File: config.mk
export PLATFORM = ihp-sg13g2
export DESIGN_NAME = sipo_deser
export DESIGN_NICKNAME = d
export VERILOG_FILES = /design/src/rtl/sipo_deser.sv
export SDC_FILE = /design/constraint.sdc
export NUM_CORES = 1
export LEC_CHECK = 0
export ABC_AREA = 0
export BUFFER_PORTS_ARGS = -buffer_cell sg13g2_buf_4
export CAP_MARGIN = 20
export CORE_AREA = 18 18 81 84
export CTS_CLUSTER_SIZE = 6
export DETAILED_ROUTE_END_ITERATION = 8
export DIE_AREA = 0 0 99 102
export PLACE_DENSITY = 0.71
export SYNTH_ARGS = -nofsm -noshare
export SYNTH_HDL_FRONTEND = slang
export SYNTH_SLANG_ARGS = --single-unit
File: constraint.sdc
create_clock -name clk -period 1.4 [get_ports clk]
set_input_delay 0.07 -clock clk [delete_from_list [all_inputs] [get_ports clk]]
set_output_delay 0.07 -clock clk [all_outputs]
set_load 0.02 [all_outputs]
File: src/rtl/sipo_deser.sv
// MSB-first serial-to-parallel deserializer with a single-word output slot
// under a valid/ready handshake; completed words that find the slot full are dropped.
module sipo_deser #(
  parameter int WIDTH = 8
) (
  input  logic             clk,
  input  logic             rst,
  input  logic             serial_in,
  input  logic             bit_valid,
  input  logic             frame_start,
  output logic [WIDTH-1:0] parallel_out,
  output logic             out_valid,
  input  logic             out_ready,
  output logic             busy,
  output logic             overrun
);

  localparam int CNT_W = $clog2(WIDTH + 1);
  localparam logic [CNT_W-1:0] LAST = CNT_W'(WIDTH - 1);

  typedef enum logic {IDLE, COLLECT} state_t;

  state_t           state, state_next;
  logic [CNT_W-1:0] cnt, cnt_next;
  logic [WIDTH-1:0] shift_reg, shift_next;
  logic [WIDTH-1:0] pout_next;
  logic             ovalid_next;
  logic             over_next;
  logic             word_done;
  logic             slot_open;

  always_comb begin
    state_next  = state;
    cnt_next    = cnt;
    shift_next  = shift_reg;
    pout_next   = parallel_out;
    ovalid_next = out_valid;
    over_next   = 1'b0;
    word_done   = 1'b0;
    slot_open   = !out_valid || out_ready;

    // A realign that carries a bit starts a fresh word at count 1.
    if (bit_valid && frame_start) begin
      shift_next = {{(WIDTH-1){1'b0}}, serial_in};
      cnt_next   = CNT_W'(1);
      state_next = COLLECT;
    end else if (bit_valid) begin
      shift_next = {shift_reg[WIDTH-2:0], serial_in};
      if (cnt == LAST) begin
        word_done  = 1'b1;
        cnt_next   = '0;
        state_next = IDLE;
      end else begin
        cnt_next   = cnt + 1'b1;
        state_next = COLLECT;
      end
    end else if (frame_start) begin
      shift_next = '0;
      cnt_next   = '0;
      state_next = IDLE;
    end

    // A completing word may replace a word that is draining this same edge.
    if (word_done) begin
      if (slot_open) begin
        pout_next   = shift_next;
        ovalid_next = 1'b1;
      end else begin
        over_next = 1'b1;
      end
    end else if (out_valid && out_ready) begin
      ovalid_next = 1'b0;
    end
  end

  always_ff @(posedge clk) begin
    if (rst) begin
      state <= IDLE;
      cnt   <= '0;
    end else begin
      state <= state_next;
      cnt   <= cnt_next;
    end
  end

  always_ff @(posedge clk) begin
    if (rst) begin
      shift_reg    <= '0;
      parallel_out <= '0;
      out_valid    <= 1'b0;
      overrun      <= 1'b0;
      busy         <= 1'b0;
    end else begin
      shift_reg    <= shift_next;
      parallel_out <= pout_next;
      out_valid    <= ovalid_next;
      overrun      <= over_next;
      busy         <= (state_next == COLLECT);
    end
  end

endmodule

## After elaboration in Yosys (flattened, before gate mapping)

Cells that the tools add are included.

| storage, ports and cells | value |
|---|---|
| RAM bits | 0 |
| output and inout port bits | 11 |
| register bits | 23 |
| logic and storage cells | 40 |
| memories | 0 |
| latch bits | 0 |
| input port bits | 6 |
| ROM bits | 0 |

| operators by class | value |
|---|---|
| bitwise gates (word level) | 1 |
| equality and inequality tests | 2 |
| magnitude comparators | 0 |
| reductions and logical operators | 11 |
| divide/modulo/power cells | 0 |
| shift operators | 0 |
| add/sub/neg operators | 1 |
| multiplexer cells | 18 |
| multiply operators | 0 |

Operator list:

| operator | count |
|---|---|
| $mux 8 | 3 |
| $mux 1 | 12 |
| $mux 4 | 3 |
| $add 4x1->4 const B | 1 |
| $eq 4x3->1 const B | 1 |
| $reduce_and 2->1 | 2 |
| $reduce_bool 2->1 | 2 |
| $reduce_or 2->1 | 2 |
| $reduce_bool 3->1 | 1 |
| $logic_and 1x1->1 | 2 |
| $ne 2x1->1 const B | 1 |
| $logic_not 1->1 | 1 |
| $logic_or 1x1->1 | 1 |
| $not 1->1 | 1 |

## Depth between registers and ports, before layout

Gate-level depths: netlist (run 1).

| logic depth | value |
|---|---|
| depth after elaboration | 6 |
| gate-level depth with buffers | 7 |
| depth with buffers taken out | 4 |

## Worst setup path before layout (run 1)

Ideal clock, no wire load.

| timing path | value |
|---|---|
| kind | register -> register |
| from | register cnt[0] |
| to | register parallel_out[6] |
| stages on the path, launching flop included | 7 |
| setup slack | 0.470 ns |
| library setup time | 0.124 ns |
| arrival time | 0.806 ns |
| cell sequence | dfrbpq_1 nand4_1 nand3b_1 buf_4 buf_8 or3_1 a21oi_2 |

| between the ends | value |
|---|---|
| longest elaborated chain between the ends | 5 |

RTL lines:

| item | line | source |
|---|---|---|
| start, declared | 24 | `logic [CNT_W-1:0] cnt, cnt_next;` |
| start signal, assigned | 82 | `cnt <= cnt_next;` |
| $eq 4x3->1 | 49 | `if (cnt == LAST) begin` |
| $mux 1 | 49 |  |
| $mux 1 | 47 | `end else if (bit_valid) begin` |
| $mux 1 | 43 | `if (bit_valid && frame_start) begin` |
| $reduce_and 2->1 (no line) | - |  |
| end signal, assigned | 95 | `parallel_out <= pout_next;` |
| end, declared | 11 | `output logic [WIDTH-1:0] parallel_out,` |

No other way between the ends.
A chain may end at the register's enable or synchronous reset.

## Final worst setup path (run 1)

Same ends and word-level chain as after synthesis.

==> impl_metrics.csv, run 1 <==
group,metric,value,unit
die,dieArea,10100,um^2
power,p_per_area,490,nW/um^2
clock_network,clkTransAtPathRegs,0.06,ns
global_routing,grt_pass1_wl,4.50,mm
clock_network,cts.sinks,23,
final_layout,drive_above_1_share,0.148,
sta,drv_fanout,0,
worst_setup_path,path_common_cell,"buf_1",
sta,fin_crit_sh,0.725,
placement,routabilityCongestion,0.454,
clock_network,cts_max_level,2,
final_layout,fillers,225,
final_layout,antenna_cells,0,
final_layout,multi_input_area,657,um^2
die,io_pins,17,
placement,dp_worst_setup_slack,0.396,ns
worst_setup_path,critPathSlowestCell,"dfrbpq_1",
power,ir_drop,0.00314,V
worst_setup_path,crit_cells,6,
synth,ys_ff_latch,23,
die,placeableCoreArea,4010,um^2
sta,fin_ws,0.385,ns
global_routing,grt_start_max_net_pins,9,
min_path,hold_path_depth,2,
sta,finalCriticalPeriod,1.02,ns
global_routing,grt_usage,0.0423,
routing,viasPerCell,5.01,
global_routing,antenna_found_initial,0,
run,max-cap-violations,0,
synth,netlist_area,1880,um^2
worst_setup_path,crit_chain,"nand4_1 -> nand3b_1 -> buf_1 -> buf_1 -> nand2_1 -> a21oi_2",
clock_network,cts_resized,0,
routing,routedWlPerCell,18.0,um
global_routing,grt-ovfl-total,0,
sta,finalClockSkew,0.00254,ns
clock_network,insertion_delay,0.19,ns
clock_network,cts_buffers,5,
routing,vias,747,
sta,tightest_slew,0.143,ns
placement,dp_hpwl,2.11,mm
worst_setup_path,critical_path.max_stage_delay,0.22,ns
worst_setup_path,cp_data_arrival_time,1.10,ns
clock_network,root_buffer,"buf_2",
clock_network,cts_setup_buffers,0,
synth,synthCells,102,
placement,placed_cells,142,
routing,drc,0,
worst_setup_path,reg2regPathDepth,6,
die,rows,17,
die,start_util,0.469,
global_routing,use_metal4,0,
placement,placed_area,2260,um^2
sta,setup_tns,0,ns
die,tap_cells,0,
final_layout,finish.utilization,0.581,
routing,drtPass1Iterations,4,
clock_network,clockBufferDepth,2,
global_routing,grt_pass1_vias,776,
sta,rsz0062_at_grt,"false",
final_layout,seq_area,1130,um^2
synth,yosys_warnings,1,
min_path,hold_path_class,"in -> reg",
global_routing,gr-usage-metal3,0.0635,
die,fp.dieH,102,um
power,p_total,1.14,mW
final_layout,fin_cells,149,
global_routing,busiest_layer,"Metal2",
final_layout,fin_nets,156,
final_layout,syn_to_final_growth,23.8,%
sta,finalHoldViolCount,0,
routing,drt-total-wl,2.68,mm
sta,clock.fmax,985,MHz
sta,holdWs,0.0376,ns
synth,ys_types,23,
sta,slew_violations,0,
power,p_leak,113,nW
sta,relSlewSlack,0.943,
synth,ys_seq_area_frac,0.599,
worst_setup_path,start_kind,"register",
routing,drtAntennaViolNets,0,
worst_setup_path,crit_type,"reg -> reg",
worst_setup_path,worst_setup_path_end_kind,"register",
die,die_x,99,um
placement,port-buffer-count,16,
worst_setup_path,path_max_fanout,7,
clock_network,cts_tree,"done",
outcome,status,"complete, no violations",
final_layout,final_area,2330,um^2
synth,syn_area_per_cell,18.4,um^2
sta,setup_viol,0,
worst_setup_path,cp_num_buf_inv,2,
routing,drt-initial-drc-count,42,
global_routing,use_metal2,0.110,
worst_setup_path,crit_required,1.48,ns
worst_setup_path,critical-path-top-delay-family,"simple AND/OR/NAND/NOR gates",
-- layout by cell type, fill, tap and decap left out --
cell type	n
a21oi_2	1
buf_4	16
nand2_1	9
nor2_1	6
nand2b_1	2
nor3_1	8
nand3_1	1
a22oi_1	1
nor2b_1	8
tiehi	23
and2_1	3
or3_1	7
xnor2_1	3
inv_1	2
buf_1	10
dfrbpq_1	23
nand4_1	1
buf_2	5
a21oi_1	16
and3_1	1
dlygate4sd3_1	1
or2_1	1
nand3b_1	1
-- power breakdown --
part,total [mW],internal [mW],switching (mW)
clock network,0.201,0.0735,0.127
logic,0.0476,0.0190,0.0286
registers,0.891,0.888,0.00278
-- repair_timing --
item | CTS | global route
endpoints found under the hold margin | 0 | 1
hold buffers | 0 | 1
endpoints found under the setup margin | 0 | 0
-- Yosys cell counts, drive strengths merged --
master	n	area (um^2)
dfrbpq	23	1130
a21oi	17	160
nand2	9	65.3
buf	8	83.5
nor2b	8	72.6
nor3	8	72.6
or3	7	88.9
nor2	6	43.5
and2	3	27.2
xnor2	3	43.5
nand2b	2	18.1
a22oi	1	10.8
and3	1	12.7
inv	1	5.44
nand3	1	9.07
nand3b	1	12.7
nand4	1	10.9
or2	1	9.07
tiehi	1	7.26
-- worst reg2reg max path, stage delays in order, from the launching register on --
cell      delay [ns]
dfrbpq_1        0.22
nand4_1         0.17
nand3b_1        0.15
buf_1           0.13
buf_1           0.12
nand2_1         0.06
a21oi_2         0.06
-- final cells by class --
cell class,instances,area share
multi-input combinational,69,0.282
clock buffer,5,0.0195
sequential,23,0.484
timing repair buffer,27,0.138
inverter,1,0.00234
clock inverter,1,0.00234
tie,23,0.0717
-- kinds of logic after synthesis --
kind of cell / share of synthesized area
xor+xnor: 0.0232
simple gates: 0.236
buf+inv: 0.0473
flops: 0.599
other cells: 0.00386
compound gates: 0.0907
-- layer usage --
layer	wire length, um	vias up
Metal2	1550	306
Metal1	-	430
Metal4	60	0
Metal3	1070	11
Metal5	0	-
-- final timing paths --
kind / start / to / slack, ns
worst max register to register: cnt[0]$_SDFFE_PP0P_ / parallel_out[6]$_SDFFE_PP0P_ / 0.38
worst min-delay path: frame_start / shift_reg[1]$_SDFF_PP0_ / 0.04
worst min register to register: cnt[3]$_SDFFE_PP0P_ / cnt[3]$_SDFFE_PP0P_ / 0.29
worst max-delay path: cnt[0]$_SDFFE_PP0P_ / parallel_out[6]$_SDFFE_PP0P_ / 0.38
Note: power is estimated with default switching activity, not from simulation.
==> run 2: changes to the inputs <==
Settings changed: PLACE_DENSITY 0.71 to 0.74.
Clock period 1.4 ns to 0.9 ns, I/O delays scaled along.
==> run 2 against run 1 <==
  * The flow now finishes with violations (setup timing)
  * Register-to-register slack got worse by 0.45 ns
  * Largest cell class unchanged
  * Hold slack gained 0.019 ns
  * Clock power up 79%
  * Critical endpoint is now parallel_out[2]$_SDFFE_PP0P_
  * Largest power group unchanged
  * Sequential cell count unchanged
  * Non-clock buffer count up 9
  * First-iteration DRC count decreased by 17%
  * Highest routed layer unchanged
  * Die area did not move
==> impl_metrics.csv, run 2 (synthesis results as in run 1) <==
group,metric,value,unit
outcome,status,"finished, violations left",
outcome,violations,"setup timing",
routing,drtAntennaViolNets,0,
die,start_util,0.469,
power,clkPwrFrac,0.198,
die,io_pins,17,
clock_network,root_buffer,"buf_2",
routing,highest_layer,"Metal4",
sta,setup_viol,9,
worst_setup_path,crit_type,"reg -> reg",
clock_network,cts_max_level,2,
worst_setup_path,path_max_fanout,8,
die,dieArea,10100,um^2
routing,viasPerCell,4.76,
final_layout,fillers,218,
sta,slew_violations,0,
min_path,hold_path_class,"in -> reg",
routing,routedWlPerCell,18.1,um
power,seq_power_share,0.759,
worst_setup_path,crit_required,0.98,ns
clock_network,cts_buffers,5,
clock_network,insertion_delay,0.21,ns
routing,drtPass1Iterations,4,
final_layout,syn_to_final_growth,29.5,%
sta,finalClockSkew,0.0101,ns
sta,clock.fmax,1030,MHz
power,p_leak,109,nW
clock_network,cts.sinks,23,
worst_setup_path,cp_data_arrival_time,1.05,ns
routing,metal3_length,1.23,mm
placement,routabilityCongestion,0.474,
final_layout,fin_nets,165,
placement,dp_worst_setup_slack,-0.0335,ns
global_routing,grt_pass1_wl,4.91,mm
sta,fin_ws,-0.0691,ns
run,max-cap-violations,0,
routing,metal4_length,22,um
routing,wl_metal2,1.65,mm
sta,fin_crit_sh,1.08,
global_routing,grt-ovfl-total,0,
final_layout,mostFrequentLayoutCells,"tiehi (23), dfrbpq_1 (22), buf_1 (19)",
sta,drv_fanout,0,
clock_network,clkTransAtPathRegs,0.08,ns
worst_setup_path,worst_setup_path_end_kind,"register",
sta,relSlewSlack,0.940,
sta,tightest_slew,0.152,ns
global_routing,grt_usage,0.0459,
clock_network,clockBufferDepth,2,
die,tap_cells,0,
clock_network,cts_tree,"done",
power,netSwitchingPower,272,uW
routing,drt-initial-drc-count,35,
power,p_per_area,749,nW/um^2
worst_setup_path,start_kind,"register",
routing,drc,0,
final_layout,drive_above_1_share,0.175,
global_routing,grt_pass1_vias,824,
sta,finalHoldViolCount,0,
final_layout,seq_area,1130,um^2
placement,port-buffer-count,16,
die,rows,17,
power,ir_drop,0.00439,V
die,placeableCoreArea,4010,um^2
global_routing,grt_start_max_net_pins,9,
final_layout,final_common_cell,"tiehi",
routing,drt-total-wl,2.90,mm
placement,dp_hpwl,2.20,mm
final_layout,multi_input_area,673,um^2
die,fp.dieH,102,um
global_routing,antenna_found_initial,0,
power,p_total,1.82,mW
power,internal_power,1.55,mW
routing,vias,762,
sta,finalCriticalPeriod,0.969,ns
power,swShare,0.149,
final_layout,antenna_cells,0,
die,die_x,99,um
power,pwr-share-comb,0.043,
sta,rsz0062_at_grt,"true",
## run 2: timing repair
action | in CTS | in global routing
setup endpoints to repair | 8 | 11
hold endpoints to repair | 3 | 0
pin swaps | 3 | 1
setup buffers | 2 | 0
hold buffers | 1 | 0
resized for setup | 2 | 2
## run 2: path summary, 6_finish.rpt
| path | from | to | slack, ns | cells after the start |
|---|---|---|---|---|
| hold / removal | rst | busy$_SDFFE_PP0P_ | 0.06 | 3 |
| hold reg to reg | cnt[3]$_SDFFE_PP0P_ | cnt[3]$_SDFFE_PP0P_ | 0.29 | 1 |
| setup reg to reg | cnt[2]$_SDFFE_PP0P_ | parallel_out[2]$_SDFFE_PP0P_ | -0.07 | 5 |
| setup / recovery | cnt[2]$_SDFFE_PP0P_ | parallel_out[2]$_SDFFE_PP0P_ | -0.07 | 5 |
## run 2: layer usage
metal	GRT usage	vias to the layer above
Metal1	-	451
Metal2	0.115	307
Metal3	0.0728	4
Metal4	0	0
Metal5	0	-
## run 2: cell type report
type | count | area share
Inverter | 1 | 0.00224
Multi-Input combinational cell | 69 | 0.276
Timing Repair Buffer | 36 | 0.162
Clock buffer | 7 | 0.0246
Sequential cell | 23 | 0.463
Clock inverter | 1 | 0.00224
Tie cell | 23 | 0.0686
## run 2: metrics by stage
stage           util  hold WS (ns)  area, um^2  TNS (ns)  instances
6_report       0.607        0.0569        2430    -0.479        160
5_1_grt        0.607        0.0391        2430     -1.49        160
4_1_cts        0.605        0.0398        2430    -0.505        160
3_5_place_dp   0.579         0.214        2320    -0.124        149
3_3_place_gp   0.579         0.212        2320         0        149
2_1_floorplan      -         0.174        2040   -0.0189        124
## run 2: power by group through the flow
stage	combinational, mW	sequential [mW]	clock, mW
6_report	0.0791	1.38	0.360
3_5_place_dp	0.0738	1.41	0
4_1_cts	0.0769	1.38	0.369
5_1_grt	0.0900	1.38	0.425
3_3_place_gp	0.0730	1.41	0
2_1_floorplan	0.0437	1.41	0
## run 2: worst max-delay path: stages (launching register included)
cell and delay, ns:
dfrbpq_1 0.20, nand4_1 0.14, nand3b_1 0.17, buf_4 0.12, or3_1 0.14, a21oi_2 0.06
==> run 3: changes to the inputs <==
Settings changed: PLACE_DENSITY 0.74 to 0.71.
Clock period 0.9 ns to 1 ns, I/O delays scaled along.
==> run 3 against run 2 <==
  * The run now ends clean
  * Utilization down 0.45 points
  * Clock power down 20%
  * Clock skew down 0.0070 ns
  * Largest cell class unchanged
  * Worst setup slack better by 0.12 ns
  * Combinational power down 6.6%
  * Critical endpoint is now parallel_out[3]$_SDFFE_PP0P_
  * Final area down 0.74%
  * Sequential share of layout area up 0.50 points
  * Power down 12%
  * Clock-buffer cell count down 2
  * Sequential cell count unchanged
  * Final cell count down 1.9%
  * Critical path type unchanged
  * Largest power group unchanged
==> impl_metrics.csv, run 3 (synthesis results as in run 1) <==
group,metric,value,unit
outcome,status,"complete, no violations",
routing,routedWlPerCell,17.6,um
placement,port-buffer-count,16,
power,p_per_area,666,nW/um^2
sta,tightest_slew,0.179,ns
final_layout,antenna_cells,0,
routing,drt-initial-drc-count,34,
placement,routabilityCongestion,0.457,
die,io_pins,17,
power,ir_drop,0.00383,V
worst_setup_path,cp_data_arrival_time,1.02,ns
worst_setup_path,crit_chain,"nand4_1 -> nand3b_1 -> buf_2 -> or3_1 -> a21oi_1",
worst_setup_path,critPathSlowestCell,"dfrbpq_2",
worst_setup_path,start_kind,"register",
global_routing,grt_usage,0.0427,
worst_setup_path,worst_setup_path_end_kind,"register",
die,fp.dieH,102,um
global_routing,grt_pass1_vias,818,
final_layout,final_area,2420,um^2
run,max-cap-violations,0,
final_layout,syn_to_final_growth,28.6,%
placement,placed_area,2270,um^2
global_routing,antenna_found_initial,0,
die,die_x,99,um
power,p_total,1.61,mW
final_layout,fillers,223,
sta,fin_crit_sh,0.949,
clock_network,clkTransAtPathRegs,0.07,ns
final_layout,finish.utilization,0.603,
final_layout,mostFrequentLayoutCells,"tiehi (23), dfrbpq_1 (20), buf_4 (16)",
sta,finalHoldViolCount,0,
placement,dp_hpwl,2.05,mm
routing,viasPerCell,4.91,
final_layout,final_common_cell,"tiehi",
routing,drtAntennaViolNets,0,
worst_setup_path,crit_type,"reg -> reg",
clock_network,clockBufferDepth,2,
sta,finalCriticalPeriod,0.949,ns
die,dieArea,10100,um^2
sta,finalClockSkew,0.00306,ns
sta,relSlewSlack,0.929,
clock_network,insertion_delay,0.20,ns
die,tap_cells,0,
sta,holdWs,0.0636,ns
final_layout,fin_nets,164,
sta,setup_viol,0,
sta,rsz0062_at_grt,"true",
die,placeableCoreArea,4010,um^2
sta,clock.fmax,1050,MHz
worst_setup_path,crit_required,1.07,ns
clock_network,cts_max_level,2,
worst_setup_path,path_max_fanout,8,
routing,drc,0,
clock_network,cts_tree,"done",
worst_setup_path,cp_num_buf_inv,1,
global_routing,grt_start_max_net_pins,9,
clock_network,cts_buffers,5,
sta,drv_fanout,0,
min_path,hold_path_class,"in -> reg",
clock_network,cts.sinks,23,
die,start_util,0.469,
routing,drt-total-wl,2.76,mm
global_routing,grt-ovfl-total,0,
worst_setup_path,critical_path.max_stage_delay,0.21,ns
final_layout,drive_above_1_share,0.191,
clock_network,root_buffer,"buf_2",
routing,drtPass1Iterations,4,
worst_setup_path,critical-path-top-delay-family,"simple AND/OR/NAND/NOR gates",
routing,vias,771,
global_routing,grt_pass1_wl,4.67,mm
sta,slew_violations,0,
die,rows,17,
sta,setup_tns,0,ns
power,p_leak,109,nW
==> run 3: changes by cell type in the layout (fill, tap and decap cells not counted), moves of 2 or more <==
| cell | previous run | this run |
|---|---|---|
| buf_2 | 6 | 8 |
| dfrbpq_2 | 1 | 3 |
| buf_1 | 19 | 14 |
| dfrbpq_1 | 22 | 20 |
==> run 3: layout make-up <==
type                    count  area, um^2  area share
clock buffers               5        45.4      0.0188
clock inverters             1        5.44     0.00225
inverters                   1        5.44     0.00225
multi-input cells          69         668       0.276
flip-flops and latches     23        1130       0.468
tie cells                  23         167      0.0691
repair buffers             35         394       0.163
==> run 3: what timing repair did <==
action	in CTS	in global routing
setup endpoints to repair	1	8
resized for setup	1	6
setup buffers	0	6
hold buffers	1	1
cloned	0	0
endpoints found under the hold margin	2	4
pin swaps	0	2
==> run 3: path summary, 6_finish.rpt <==
path                            start                      endpoint  slack (ns)  depth (start not counted)
hold reg to reg   cnt[3]$_SDFFE_PP0P_           cnt[3]$_SDFFE_PP0P_        0.29                          1
setup / recovery  cnt[1]$_SDFFE_PP0P_  parallel_out[3]$_SDFFE_PP0P_        0.05                          5
hold / removal              bit_valid           cnt[0]$_SDFFE_PP0P_        0.06                          3
setup reg to reg  cnt[1]$_SDFFE_PP0P_  parallel_out[3]$_SDFFE_PP0P_        0.05                          5
==> run 3: tightest hold or removal path: stages <==
cell and delay [ns]:
buf_4 0.08, xnor2_1 0.08, nor2_1 0.03
==> run 3: power by group <==
group          switching [mW]  internal [mW]
clock                   0.185          0.103
sequential            0.00337           1.24
combinational          0.0424         0.0314
==> run 3: layer usage <==
layer   track usage  wire length, um
Metal5            0                0
Metal4            0               32
Metal3       0.0654             1130
Metal2        0.110             1590
==> run 3: stage by stage <==
stage / setup slack, ns / instances
floorplan: 0.0701 / 124
global placement: 0.0588 / 143
detailed placement: 0.0117 / 143
CTS: 0.0157 / 150
global route: -0.0534 / 157
finish: 0.0506 / 157
